<file path="config.mk">
export PLATFORM = ihp-sg13g2
export DESIGN_NAME = moore_run_detector_flat
export DESIGN_NICKNAME = d
export VERILOG_FILES = /design/src/rtl/moore_pkg.sv /design/src/rtl/moore_run_detector_if.sv /design/src/rtl/moore_run_detector_sat_counter.sv /design/src/rtl/moore_run_detector.sv /design/src/flat_wrapper.sv
export SDC_FILE = /design/constraint.sdc
export NUM_CORES = 1
export LEC_CHECK = 0
export BUFFER_PORTS_ARGS = -buffer_cell sg13g2_buf_4
export CAP_MARGIN = 20
export CORE_AREA = 20 20 83 86
export CTS_CLUSTER_DIAMETER = 200
export CTS_CLUSTER_SIZE = 7
export DETAILED_ROUTE_END_ITERATION = 10
export DIE_AREA = 0 0 103 106
export HOLD_SLACK_MARGIN = 0.08
export PLACE_DENSITY_LB_ADDON = 0.25
export SYNTH_ARGS = -nofsm -noshare
export SYNTH_HDL_FRONTEND = slang
export SYNTH_SLANG_ARGS = --single-unit
</file>
<file path="constraint.sdc">
create_clock -name Clock -period 0.8 [get_ports Clock]
set_input_delay 0.04 -clock Clock [delete_from_list [all_inputs] [get_ports Clock]]
set_output_delay 0.04 -clock Clock [all_outputs]
set_load 0.01 [all_outputs]
</file>
<file path="src/rtl/moore_pkg.sv">
// Shared definitions for the Moore run-detector family: state width helper,
// idle state constant and parameter limits.
package moore_pkg;

    localparam int S_IDLE      = 0;
    localparam int RUN_LEN_MAX = 255;
    localparam int CNT_W_MAX   = 32;

    // Bits needed to encode states S0..S<run_len>, never less than one.
    function automatic int state_w(input int run_len);
        return (run_len < 1) ? 1 : $clog2(run_len + 1);
    endfunction

endpackage

</file>
<file path="src/rtl/moore_run_detector_if.sv">
// Control/status bundle of moore_run_detector. The hit_cnt signal and its
// width parameter exist only when MOORE_HIT_COUNT_EN is defined.
interface moore_run_detector_if
    import moore_pkg::*;
#(
    parameter int SW = state_w(3)
`ifdef MOORE_HIT_COUNT_EN
   ,parameter int CNT_W = 8
`endif
);

    logic          En;
    logic          clr;
    logic          w;
    logic          z;
    logic [SW-1:0] tt_ht;

`ifdef MOORE_HIT_COUNT_EN
    logic [CNT_W-1:0] hit_cnt;

    modport master (output En, clr, w, input z, tt_ht, hit_cnt);
    modport slave  (input En, clr, w, output z, tt_ht, hit_cnt);
`else
    modport master (output En, clr, w, input z, tt_ht);
    modport slave  (input En, clr, w, output z, tt_ht);
`endif

endinterface

</file>
<file path="src/rtl/moore_run_detector_sat_counter.sv">
// Saturating up-counter with synchronous clear; shared by FSM-library blocks.
module sat_counter #(
    parameter int W = 8
) (
    input  logic         Clock,
    input  logic         Resetn,
    input  logic         clr,
    input  logic         inc,
    output logic [W-1:0] q
);

    // NOTE: sequential state uses non-blocking assignments only, so every
    // flop samples pre-edge values regardless of process evaluation order.
    always_ff @(posedge Clock or negedge Resetn) begin
        if (!Resetn) begin
            q <= '0;
        end else if (clr) begin
            q <= '0;
        end else if (inc && (q != {W{1'b1}})) begin
            q <= q + W'(1);
        end
    end

endmodule

</file>
<file path="src/rtl/moore_run_detector.sv">
// Parametrised Moore run detector: z is high in state S<RUN_LEN>.
// Optional saturating hit counter is built when MOORE_HIT_COUNT_EN is defined.
module moore_run_detector
    import moore_pkg::*;
#(
    parameter int RUN_LEN = 3,
    parameter int OVERLAP = 1,
    parameter int CNT_W   = 8
) (
    input logic                 Clock,
    input logic                 Resetn,
    moore_run_detector_if.slave bus
);

    localparam int SW = state_w(RUN_LEN);

    typedef logic [SW-1:0] state_t;

    localparam state_t S_ZERO = state_t'(S_IDLE);
    localparam state_t S_ONE  = state_t'(1);
    localparam state_t S_RUN  = state_t'(RUN_LEN);

    if (RUN_LEN < 1 || RUN_LEN > RUN_LEN_MAX) begin : g_bad_run_len
        $error("moore_run_detector: RUN_LEN=%0d outside 1..%0d", RUN_LEN, RUN_LEN_MAX);
    end
    if (OVERLAP != 0 && OVERLAP != 1) begin : g_bad_overlap
        $error("moore_run_detector: OVERLAP=%0d must be 0 or 1", OVERLAP);
    end
    if (CNT_W < 1 || CNT_W > CNT_W_MAX) begin : g_bad_cnt_w
        $error("moore_run_detector: CNT_W=%0d outside 1..%0d", CNT_W, CNT_W_MAX);
    end

    state_t state;
    state_t state_next;

    always_ff @(posedge Clock or negedge Resetn) begin
        if (!Resetn) begin
            state <= S_ZERO;
        end else begin
            state <= state_next;
        end
    end

    // NOTE: state_next is given its hold value first so that every path
    // through the block assigns it and no latch is inferred.
    always_comb begin
        state_next = state;
        if (bus.clr) begin
            state_next = S_ZERO;
        end else if (bus.En) begin
            if (state > S_RUN) begin
                state_next = S_ZERO;
            end else if (!bus.w) begin
                state_next = S_ZERO;
            end else if (state < S_RUN) begin
                state_next = state + state_t'(1);
            end else begin
                // Non-overlapping: the 1 just sampled opens the next run.
                state_next = (OVERLAP != 0) ? S_RUN : S_ONE;
            end
        end
    end

    assign bus.tt_ht = state;
    assign bus.z     = (state == S_RUN);

`ifdef MOORE_HIT_COUNT_EN
    logic hit;

    // Held En=0 in S<RUN_LEN> must not count, hence the explicit En term.
    assign hit = bus.En && !bus.clr && (state_next == S_RUN);

    sat_counter #(
        .W (CNT_W)
    ) u_hit_cnt (
        .Clock  (Clock),
        .Resetn (Resetn),
        .clr    (bus.clr),
        .inc    (hit),
        .q      (bus.hit_cnt)
    );
`endif

endmodule

</file>
<file path="src/flat_wrapper.sv">
// flat-port wrapper written by rule: the top's interface ports become plain ports
module moore_run_detector_flat import moore_pkg::*;
#(
    parameter int RUN_LEN = 3,
    parameter int OVERLAP = 1,
    parameter int CNT_W   = 8
)
  (Clock, Resetn, bus_En, bus_clr, bus_w, bus_z, bus_tt_ht);
  moore_run_detector_if bus_i ();
  input logic Clock;
  input logic Resetn;
  input wire logic [$bits(bus_i.En)-1:0] bus_En;
  input wire logic [$bits(bus_i.clr)-1:0] bus_clr;
  input wire logic [$bits(bus_i.w)-1:0] bus_w;
  output wire logic [$bits(bus_i.z)-1:0] bus_z;
  output wire logic [$bits(bus_i.tt_ht)-1:0] bus_tt_ht;
  assign bus_i.En = bus_En;
  assign bus_i.clr = bus_clr;
  assign bus_i.w = bus_w;
  assign bus_z = bus_i.z;
  assign bus_tt_ht = bus_i.tt_ht;
  moore_run_detector #(.RUN_LEN(RUN_LEN), .OVERLAP(OVERLAP), .CNT_W(CNT_W)) u_core (.Clock(Clock), .Resetn(Resetn), .bus(bus_i));
endmodule
</file>
; ---- Yosys cells after proc, flatten, opt, wreduce, memory -nomap -nowiden
; Cells that the tools add are included.
[classes]
n_addsub = 1
n_lt_le_gt_ge = 1
n_reduce_logical = 1
muxes = 4
eq_ne = 1
[ops]
columns = operator, count
row1 = two-way mux 2 bit, 4
row2 = adder 2 x 1 -> 2 bit (second input constant), 1
row3 = == test 2 bit (second input constant), 1
row4 = less-than comparator 2 bit (second input constant), 1
row5 = nonzero test 2 bit, 1
[totals]
ff_bits = 2
output_inout_bits = 3

; ---- Depth between registers and ports, before layout
; Gate-level depths: netlist (run 1).
[logic_depth]
ltp_word = 5
ltp_mapped = 3

; ---- Worst setup path after synthesis (run 1)
; OpenSTA, ideal clock, no wires.
[synth_path]
kind = register to register
startpoint = register u_core.state[1], in the netlist u_core.bus.tt_ht[1]
endpoint = register u_core.state[0], in the netlist u_core.bus.tt_ht[0]
arrival_time_ns = 0.418
t_required_ns = 0.678
path_stages_with_launch = 4
setup_slack_ns = 0.260
period_less_slack_ns = 0.540
cell_sequence = dfrbpq_1 > nand2b_1 > nand3_1 > a21oi_1
[synth_via]
elab_chain_len = 5
[synth_rtl]
columns = item, line
row1 = start: declaration, moore_run_detector.sv:33  ; state_t state;
row2 = start signal: assignment, moore_run_detector.sv:40  ; state <= state_next;
row3 = less-than comparator 2 bit, moore_run_detector.sv:55  ; end else if (state < S_RUN) begin
row4 = two-way mux 2 bit, moore_run_detector.sv:55
row5 = two-way mux 2 bit, moore_run_detector.sv:53  ; end else if (!bus.w) begin
row6 = two-way mux 2 bit, moore_run_detector.sv:50  ; end else if (bus.En) begin
row7 = two-way mux 2 bit, moore_run_detector.sv:48  ; if (bus.clr) begin
; No other way between the ends. The select of a mux whose other input is x is not followed.
; A chain may end at the register's enable or synchronous reset.

; ---- Worst setup path after layout (run 1)
[layout_path]
startpoint = input port bus_clr
endpoint = register u_core.state[1], in the netlist u_core.bus.tt_ht[1]
[layout_via]
elab_chain_len = 1
elab_cells_between_ends = 2
classes_between = mux: 1 / reduce/logical: 1
[layout_rtl]
columns = item, line
row1 = start: declaration, flat_wrapper.sv:13  ; input wire logic [$bits(bus_i.clr)-1:0] bus_clr;
row2 = two-way mux 2 bit or nonzero test 2 bit (tied branches), n/a
; Several ways; a longest one is shown, not always the timed one.

==> results of run 1 <==
-- layout make-up --
cell class              count  area share [%]
repair buffers              9            40.4
flip-flops and latches      2            29.5
multi-input cells           8            21.9
clock buffers               3            8.20
-- worst max-delay path: cells and delay by family --
kind                   cells  cell delay (ns)
and+or+nand+nor            1             0.10
buffers and inverters      2             0.44
-- synthesized netlist by cell type --
| cell type | count | share of area [%] |
|---|---|---|
| nand3_1 | 1 | 5.3 |
| and2_1 | 1 | 5.3 |
| nand2b_1 | 2 | 11 |
| a21oi_1 | 2 | 11 |
| nor3_1 | 1 | 5.3 |
| dfrbpq_1 | 2 | 57 |
| nor2b_1 | 1 | 5.3 |
-- logic make-up (layout without fill, tap and decap cells) --
family          count (synthesis)  count (layout)
compound gates                  2               2
buf+inv                         0              12
flops                           2               2
simple gates                    6               6
-- per-layer routing --
metal | wire length, µm | vias up
Metal1 | - | 60
Metal2 | 105 | 57
Metal3 | 417 | 0
Metal4 | 0 | 0
Metal5 | 0 | -
-- worst paths after layout --
check / startpoint / end / slack, ns / cells past startpoint
setup / recovery: bus_clr / u_core.bus.tt_ht[1]$_DFFE_PN0P_ / 0.21 / 3
hold / removal: bus_w / u_core.bus.tt_ht[1]$_DFFE_PN0P_ / 0.10 / 3
setup reg to reg: u_core.bus.tt_ht[1]$_DFFE_PN0P_ / u_core.bus.tt_ht[0]$_DFFE_PN0P_ / 0.21 / 3
hold reg to reg: u_core.bus.tt_ht[1]$_DFFE_PN0P_ / u_core.bus.tt_ht[1]$_DFFE_PN0P_ / 0.31 / 2
max in group asynchronous: Resetn / u_core.bus.tt_ht[0]$_DFFE_PN0P_ / 0.32 / 2
min in group asynchronous: Resetn / u_core.bus.tt_ht[1]$_DFFE_PN0P_ / 0.46 / 2
-- per-stage QoR --
step / utilization (%) / std cells / setup slack, ns
floorplan: - / 10 / 0.260
global placement: 7.21 / 17 / 0.226
detailed placement: 7.21 / 17 / 0.236
CTS: 8.37 / 21 / 0.207
global route: 8.80 / 22 / 0.172
finish: 8.80 / 22 / 0.205
-- power by group through the flow --
stage / clock network, µW / registers, µW / logic [µW]
2_1_floorplan: 0 / 145 / 6.17
3_3_place_gp: 0 / 144 / 26.9
3_5_place_dp: 0 / 144 / 26.4
4_1_cts: 109 / 143 / 29.7
5_1_grt: 122 / 144 / 34.7
6_report: 105 / 143 / 32.6
==> summary.md, run 1 <==
| Metric | Value |
|---|---|
| Status | `completed` |
| Final Hold Vio Count | `0` |
| Worst slew margin | `a little over nine tenths` |
| CTS HTree Levels | `1` |
| Synthesized flop and latch total | `2` |
| Post-Syn Instances | `10` |
| Worst path required time | `0.79 ns` |
| PortBufs | `7` |
| Gr busiest metal | `Metal3` |
| # setup viols final | `0` |
| Placer Congestion | `roughly 0.48` |
| Worst Path Arrival | `about 0.59 ns` |
| Final Cell Area | `332 µm²` |
| Synth-to-Final Area Change | `94.7%` |
| Top Ports | `8` |
| Combinational family with the most area after synthesis | `simple AND/OR/NAND/NOR gates` |
| CTS tree | `built` |
| Die Ht | `between 100 and 150 µm` |
| Mapped Nets | `15` |
| Max VDD drop | `approximately 2.3 mV` |
| Multi-input logic area | `about 73 µm²` |
| ANT nets after route | `0` |
| Largest net degree at the start of global routing | `6` |
| Vias per Instance | `between 5 and 6` |
| GRT Metal3 Usage | `2.24%` |
| Final wirelength | `around 520 µm` |
| CP peak stage delay | `between 0.3 and 0.4 ns` |
| P_int | `236 µW` |
| DP Area | `approximately 270 µm²` |
| Unique masters post-synth | `7` |
| Worst skew pair latency | `0.13 ns` |
| Reg power frac | `about half` |
| CTS Buffer Depth | `2` |
| # hold bufs at CTS | `1` |
| Mux cell area share after synthesis | `0%` |
| MaxCap Viol Count | `0` |
| Num CTS Buffers | `3` |
| Compound-Gate Fraction of Synth Area | `between 10% and 20%` |
| Logic gate share of total power | `11.6%` |
| DR iter-0 viols | `16` |
| Reg clk slew, reported paths | `roughly 0.020 ns` |
| Post-synthesis sequential area ratio | `about 57%` |
| Starting density of the core | `roughly 4.5%` |
| Sw Ratio | `between 10% and 20%` |
| Fillers | `between 200 and 300` |
| Synthesized area | `171 µm²` |
| Layout Nets | `29` |
| Total power | `281 µW` |
| Slew Viols, Final | `0` |
| Grt total ovfl | `0` |
| Critical path class | `in2reg` |
| Tightest Pin Transition | `0.0897 ns` |
| Max reg flops | `2` |
| Metal2 GRT Util | `0.874%` |
| RSZ-0062 raised after global routing | `false` |
| Drt wl/cell | `between 20 and 25 µm` |
| Final hold slack | `0.102 ns` |
| ANT cells | `0` |
| Pwr/cell area | `about 850 mW/mm²` |
| Site row count | `16` |
| Die area | `0.0109 mm²` |
| Tap Cells | `0` |
| Die span in x | `around 100 µm` |
| Post-synthesis simple-gate area fraction | `approximately a third` |
| # resized after CTS | `0` |
| Post-synthesis xor/xnor area fraction | `0%` |
| Antenna violations before repair | `0` |
| Vias in the first global route | `130` |
| Clock skew | `0.00107 ns` |
| Most frequent cells in the layout | `buf_4 (7), buf_2 (3)` |
| Share of layout cells above drive strength 1 | `around 45%` |
| Clk pwr share | `37.3%` |
| Final Cycle Share | `between 70 and 80%` |
| Minimum clock period | `~0.6 ns` |
| First-pass GRT wire length | `~760 µm` |
| Most common cell after layout, fill and taps aside | `buf_4` |
| CP Max Fanout | `2` |
| NetSw | `around 45 µW` |
| Metal4 Use GR | `0%` |
| Syn. warnings | `1` |
| Tot GR Track Use | `0.838%` |
| # clock sinks | `2` |
| Avg Cell Area, Syn | `around 17 µm²` |
| Crit-path slowest cell | `dlygate4sd3_1` |
| Startpoint types | `primary input` |
| P_leak | `between 0.2 and 0.25 µW` |
| DR pass1 iterations | `2` |
| Root Buffer Master | `buf_2` |
| Achievable frequency | `around 1700 MHz` |
| Worst path cell trace | `dlygate4sd3_1 > buf_4 > nor3_1` |
| Setup Total Neg Slack | `0 ns` |
| Via count | `approximately 120` |
| HP Class | `in2reg` |
| Core area | `about 0.0038 mm²` |
| FF/Latch Area | `roughly 98 µm²` |
| DRC errors left | `0` |
| Critical Path Sink Type | `register` |
| Pins over their fanout limit | `0` |
| Post-CTS Setup Repair Bufs | `0` |
Power figures use the tool's default switching activity.
==> run 2: changes to the inputs <==
--- a/config.mk
+++ b/config.mk
@@ -5,6 +5,7 @@
 export SDC_FILE = /design/constraint.sdc
 export NUM_CORES = 1
 export LEC_CHECK = 0
+export ABC_AREA = 1
 export BUFFER_PORTS_ARGS = -buffer_cell sg13g2_buf_4
 export CAP_MARGIN = 20
 export CORE_AREA = 20 20 83 86
==> run 2 against run 1 <==
  * Wire length up 12%
  * Register-to-register slack better by 0.04 ns
  * Combinational power up 9.8%
  * Synthesized cell count up 60%
  * Final area up 8.2%
  * First-iteration DRC count down 94%
  * Via count up 0.85%
  * Area after synthesis up 26%
  * Critical path depth unchanged
  * Highest routed layer unchanged
==> summary.md, run 2 <==
| Metric | Value |
|---|---|
| Via count | `118` |
| Logic gate share of total power | `~12%` |
| Largest net degree at the start of global routing | `6` |
| Most used flip-flop cell after synthesis | `dfrbpq_1` |
| Most common cell in the netlist | `nand2_1` |
| Achievable frequency | `1700 MHz` |
| Worst skew pair latency | `roughly 0.13 ns` |
| ANT nets after route | `0` |
| Hold Startpoint | `bus_En` |
| Vias in the first global route | `153` |
| Starting density of the core | `roughly 5.7%` |
| Die Ht | `between 100 and 150 µm` |
| Worst slew margin | `95.9%` |
| Pwr/cell area | `around 810 mW/mm²` |
| MaxCap Viol Count | `0` |
| Tap Cells | `0` |
| Reg power frac | `about half` |
| Clk pwr share | `37.8%` |
| Critical path class | `reg2out` |
| Worst Path Arrival | `approximately 0.55 ns` |
| Placer Congestion | `0.470` |
| Post-synth top area share | `between 40% and 50%` |
| Max VDD drop | `~2.7 mV` |
| Setup Total Neg Slack | `0 ns` |
| Synth cell count leaders | `nand2_1 (4), nor2b_1 (3), dfrbpq_1 (2)` |
| CTS Buffer Depth | `2` |
| CTS HTree Levels | `1` |
| Grt total ovfl | `0` |
| Antenna violations before repair | `0` |
| First-pass GRT wire length | `roughly 960 µm` |
| ANT cells | `0` |
| Layout Nets | `34` |
| # clock sinks | `2` |
| NetSw | `between 50 and 60 µW` |
| Core area | `around 0.0038 mm²` |
| Mapped Nets | `21` |
| # setup viols final | `0` |
| Worst R2R Path Depth | `3` |
| DR iter-0 viols | `1` |
| Clock skew | `~0.0016 ns` |
| Avg Cell Area, Syn | `~13 µm²` |
| RSZ-0062 raised after global routing | `false` |
| Unique masters post-synth | `10` |
| Slew Viols, Final | `0` |
| Sw Ratio | `between 10% and 20%` |
| Syn. warnings | `1` |
| Critical Path Sink Type | `output pin` |
| Num CTS Buffers | `3` |
| Max reg flops | `2` |
| Final wirelength | `584 µm` |
| Synthesized area | `around 210 µm²` |
| R2R setup slack | `between 0.2 and 0.3 ns` |
| CP Max Fanout | `5` |
| Die area | `between 0.01 and 0.015 mm²` |
| Critical R2R Launch | `u_core.bus.tt_ht[0]$_DFFE_PN0P_` |
| Minimum clock period | `0.587 ns` |
| Most frequent cells in the layout | `buf_4 (7), nand2_1 (4), nor2b_1 (3), buf_2 (3), dfrbpq_1 (2)` |
| Most common cell after layout, fill and taps aside | `buf_4` |
| Startpoint types | `register` |
| Non-Filler Instances | `27` |
| Synth-to-Final Area Change | `67.8%` |
| # resized after CTS | `0` |
| Synth area leader | `dfrbpq_1` |
| PortBufs | `7` |
| DRC errors left | `0` |
| Root Buffer Master | `buf_2` |
| Area contributors post-synth | `dfrbpq_1 (46%), nand2_1 (14%), nor2b_1 (13%), inv_4 (5.1%), nor2_2 (5.1%)` |
| Tot GR Track Use | `a little over 1%` |
| Worst Hold End | `u_core.bus.tt_ht[0]$_DFFE_PN0P_` |
| Top Ports | `8` |
| Final Hold Vio Count | `0` |
| HP Class | `in2reg` |
| Vias per Instance | `4.37` |
| Post-synthesis sequential area ratio | `45.8%` |
| Tightest Pin Transition | `0.102 ns` |
| Post-Syn Instances | `16` |
| CTS tree | `built` |
| Site row count | `16` |
| DR pass1 iterations | `2` |
| Pins over their fanout limit | `0` |
| Worst path required time | `0.76 ns` |
| Synthesized flop and latch total | `2` |
| RR Endpoint | `u_core.bus.tt_ht[1]$_DFFE_PN0P_` |
| P_int | `238 µW` |
| P_leak | `0.214 µW` |
| Hold-critical path depth | `3` |
| Final Cycle Share | `~73%` |
| Share of layout cells above drive strength 1 | `slightly below 50%` |
| Reg clk slew, reported paths | `0.02 ns` |
| Total power | `between 200 and 300 µW` |
| Drt wl/cell | `approximately 22 µm` |
| Status | `completed` |
| Cells after DPL | `23` |
| Die span in x | `103 µm` |
## run 2: cell families (layout without fill, tap and decap cells)
logic type | Yosys count | count (layout) | share of synthesized area [%]
simple gates | 10 | 10 | 39.0
compound gates | 1 | 1 | 4.24
flops | 2 | 2 | 45.8
buf+inv | 3 | 14 | 11.0
## run 2: power groups by stage
| stage | logic (µW) | registers, µW | clock network, µW |
|---|---|---|---|
| 2_1_floorplan | 10.8 | 147 | 0 |
| 3_3_place_gp | 33.7 | 147 | 0 |
| 3_5_place_dp | 33.4 | 147 | 0 |
| 4_1_cts | 33.5 | 146 | 113 |
| 5_1_grt | 39.9 | 146 | 125 |
| 6_report | 35.8 | 146 | 110 |
## run 2: metal layers
layer / vias up / wire [µm] / share of wire (%) / track usage (%)
Metal4: 0 / 0 / 0 / 0
Metal5: - / 0 / 0 / 0
Metal1: 71 / - / - / -
Metal3: 0 / 251 / 43 / 1.35
Metal2: 47 / 333 / 57 / 2.99
## run 2: worst max-delay path by stage
stage                               startpoint                               to  slack (ns)  cells past startpoint
2_1_floorplan  u_core.bus.tt_ht[0]$_DFFE_PN0P_  u_core.bus.tt_ht[1]$_DFFE_PN0P_        0.28                      3
3_3_place_gp   u_core.bus.tt_ht[0]$_DFFE_PN0P_  u_core.bus.tt_ht[1]$_DFFE_PN0P_        0.25                      3
3_5_place_dp   u_core.bus.tt_ht[0]$_DFFE_PN0P_  u_core.bus.tt_ht[1]$_DFFE_PN0P_        0.26                      3
4_1_cts        u_core.bus.tt_ht[0]$_DFFE_PN0P_                            bus_z        0.20                      3
5_1_grt        u_core.bus.tt_ht[0]$_DFFE_PN0P_                            bus_z        0.15                      3
6_report       u_core.bus.tt_ht[0]$_DFFE_PN0P_                            bus_z        0.21                      3
## run 2: layout make-up
cell class	instances	area (µm²)
multi-input cells	11	92.5
flip-flops and latches	2	98.0
inverters	3	23.6
fillers	296	3410
repair buffers	8	118
clock buffers	3	27.2
## run 2: what timing repair did
action | CTS | global route
setup buffers | 0 | 0
hold endpoints to repair | 0 | 2
hold buffers | 0 | 1
## run 2: worst max-delay path: stages, from the launching register on
cell and delay, ns:
dfrbpq_1 0.22, nand2_1 0.07, inv_1 0.04, buf_4 0.09
## run 2: metrics by stage
stage / area (µm²) / setup WS [ns] / util (%) / hold WS (ns)
6_report: 359 / 0.213 / 9.52 / 0.0865
4_1_cts: 343 / 0.201 / 9.09 / 0.0803
2_1_floorplan: 214 / 0.284 / - / 0.137
3_5_place_dp: 316 / 0.258 / 8.37 / 0.218
3_3_place_gp: 316 / 0.249 / 8.37 / 0.218
5_1_grt: 359 / 0.149 / 9.52 / 0.0836
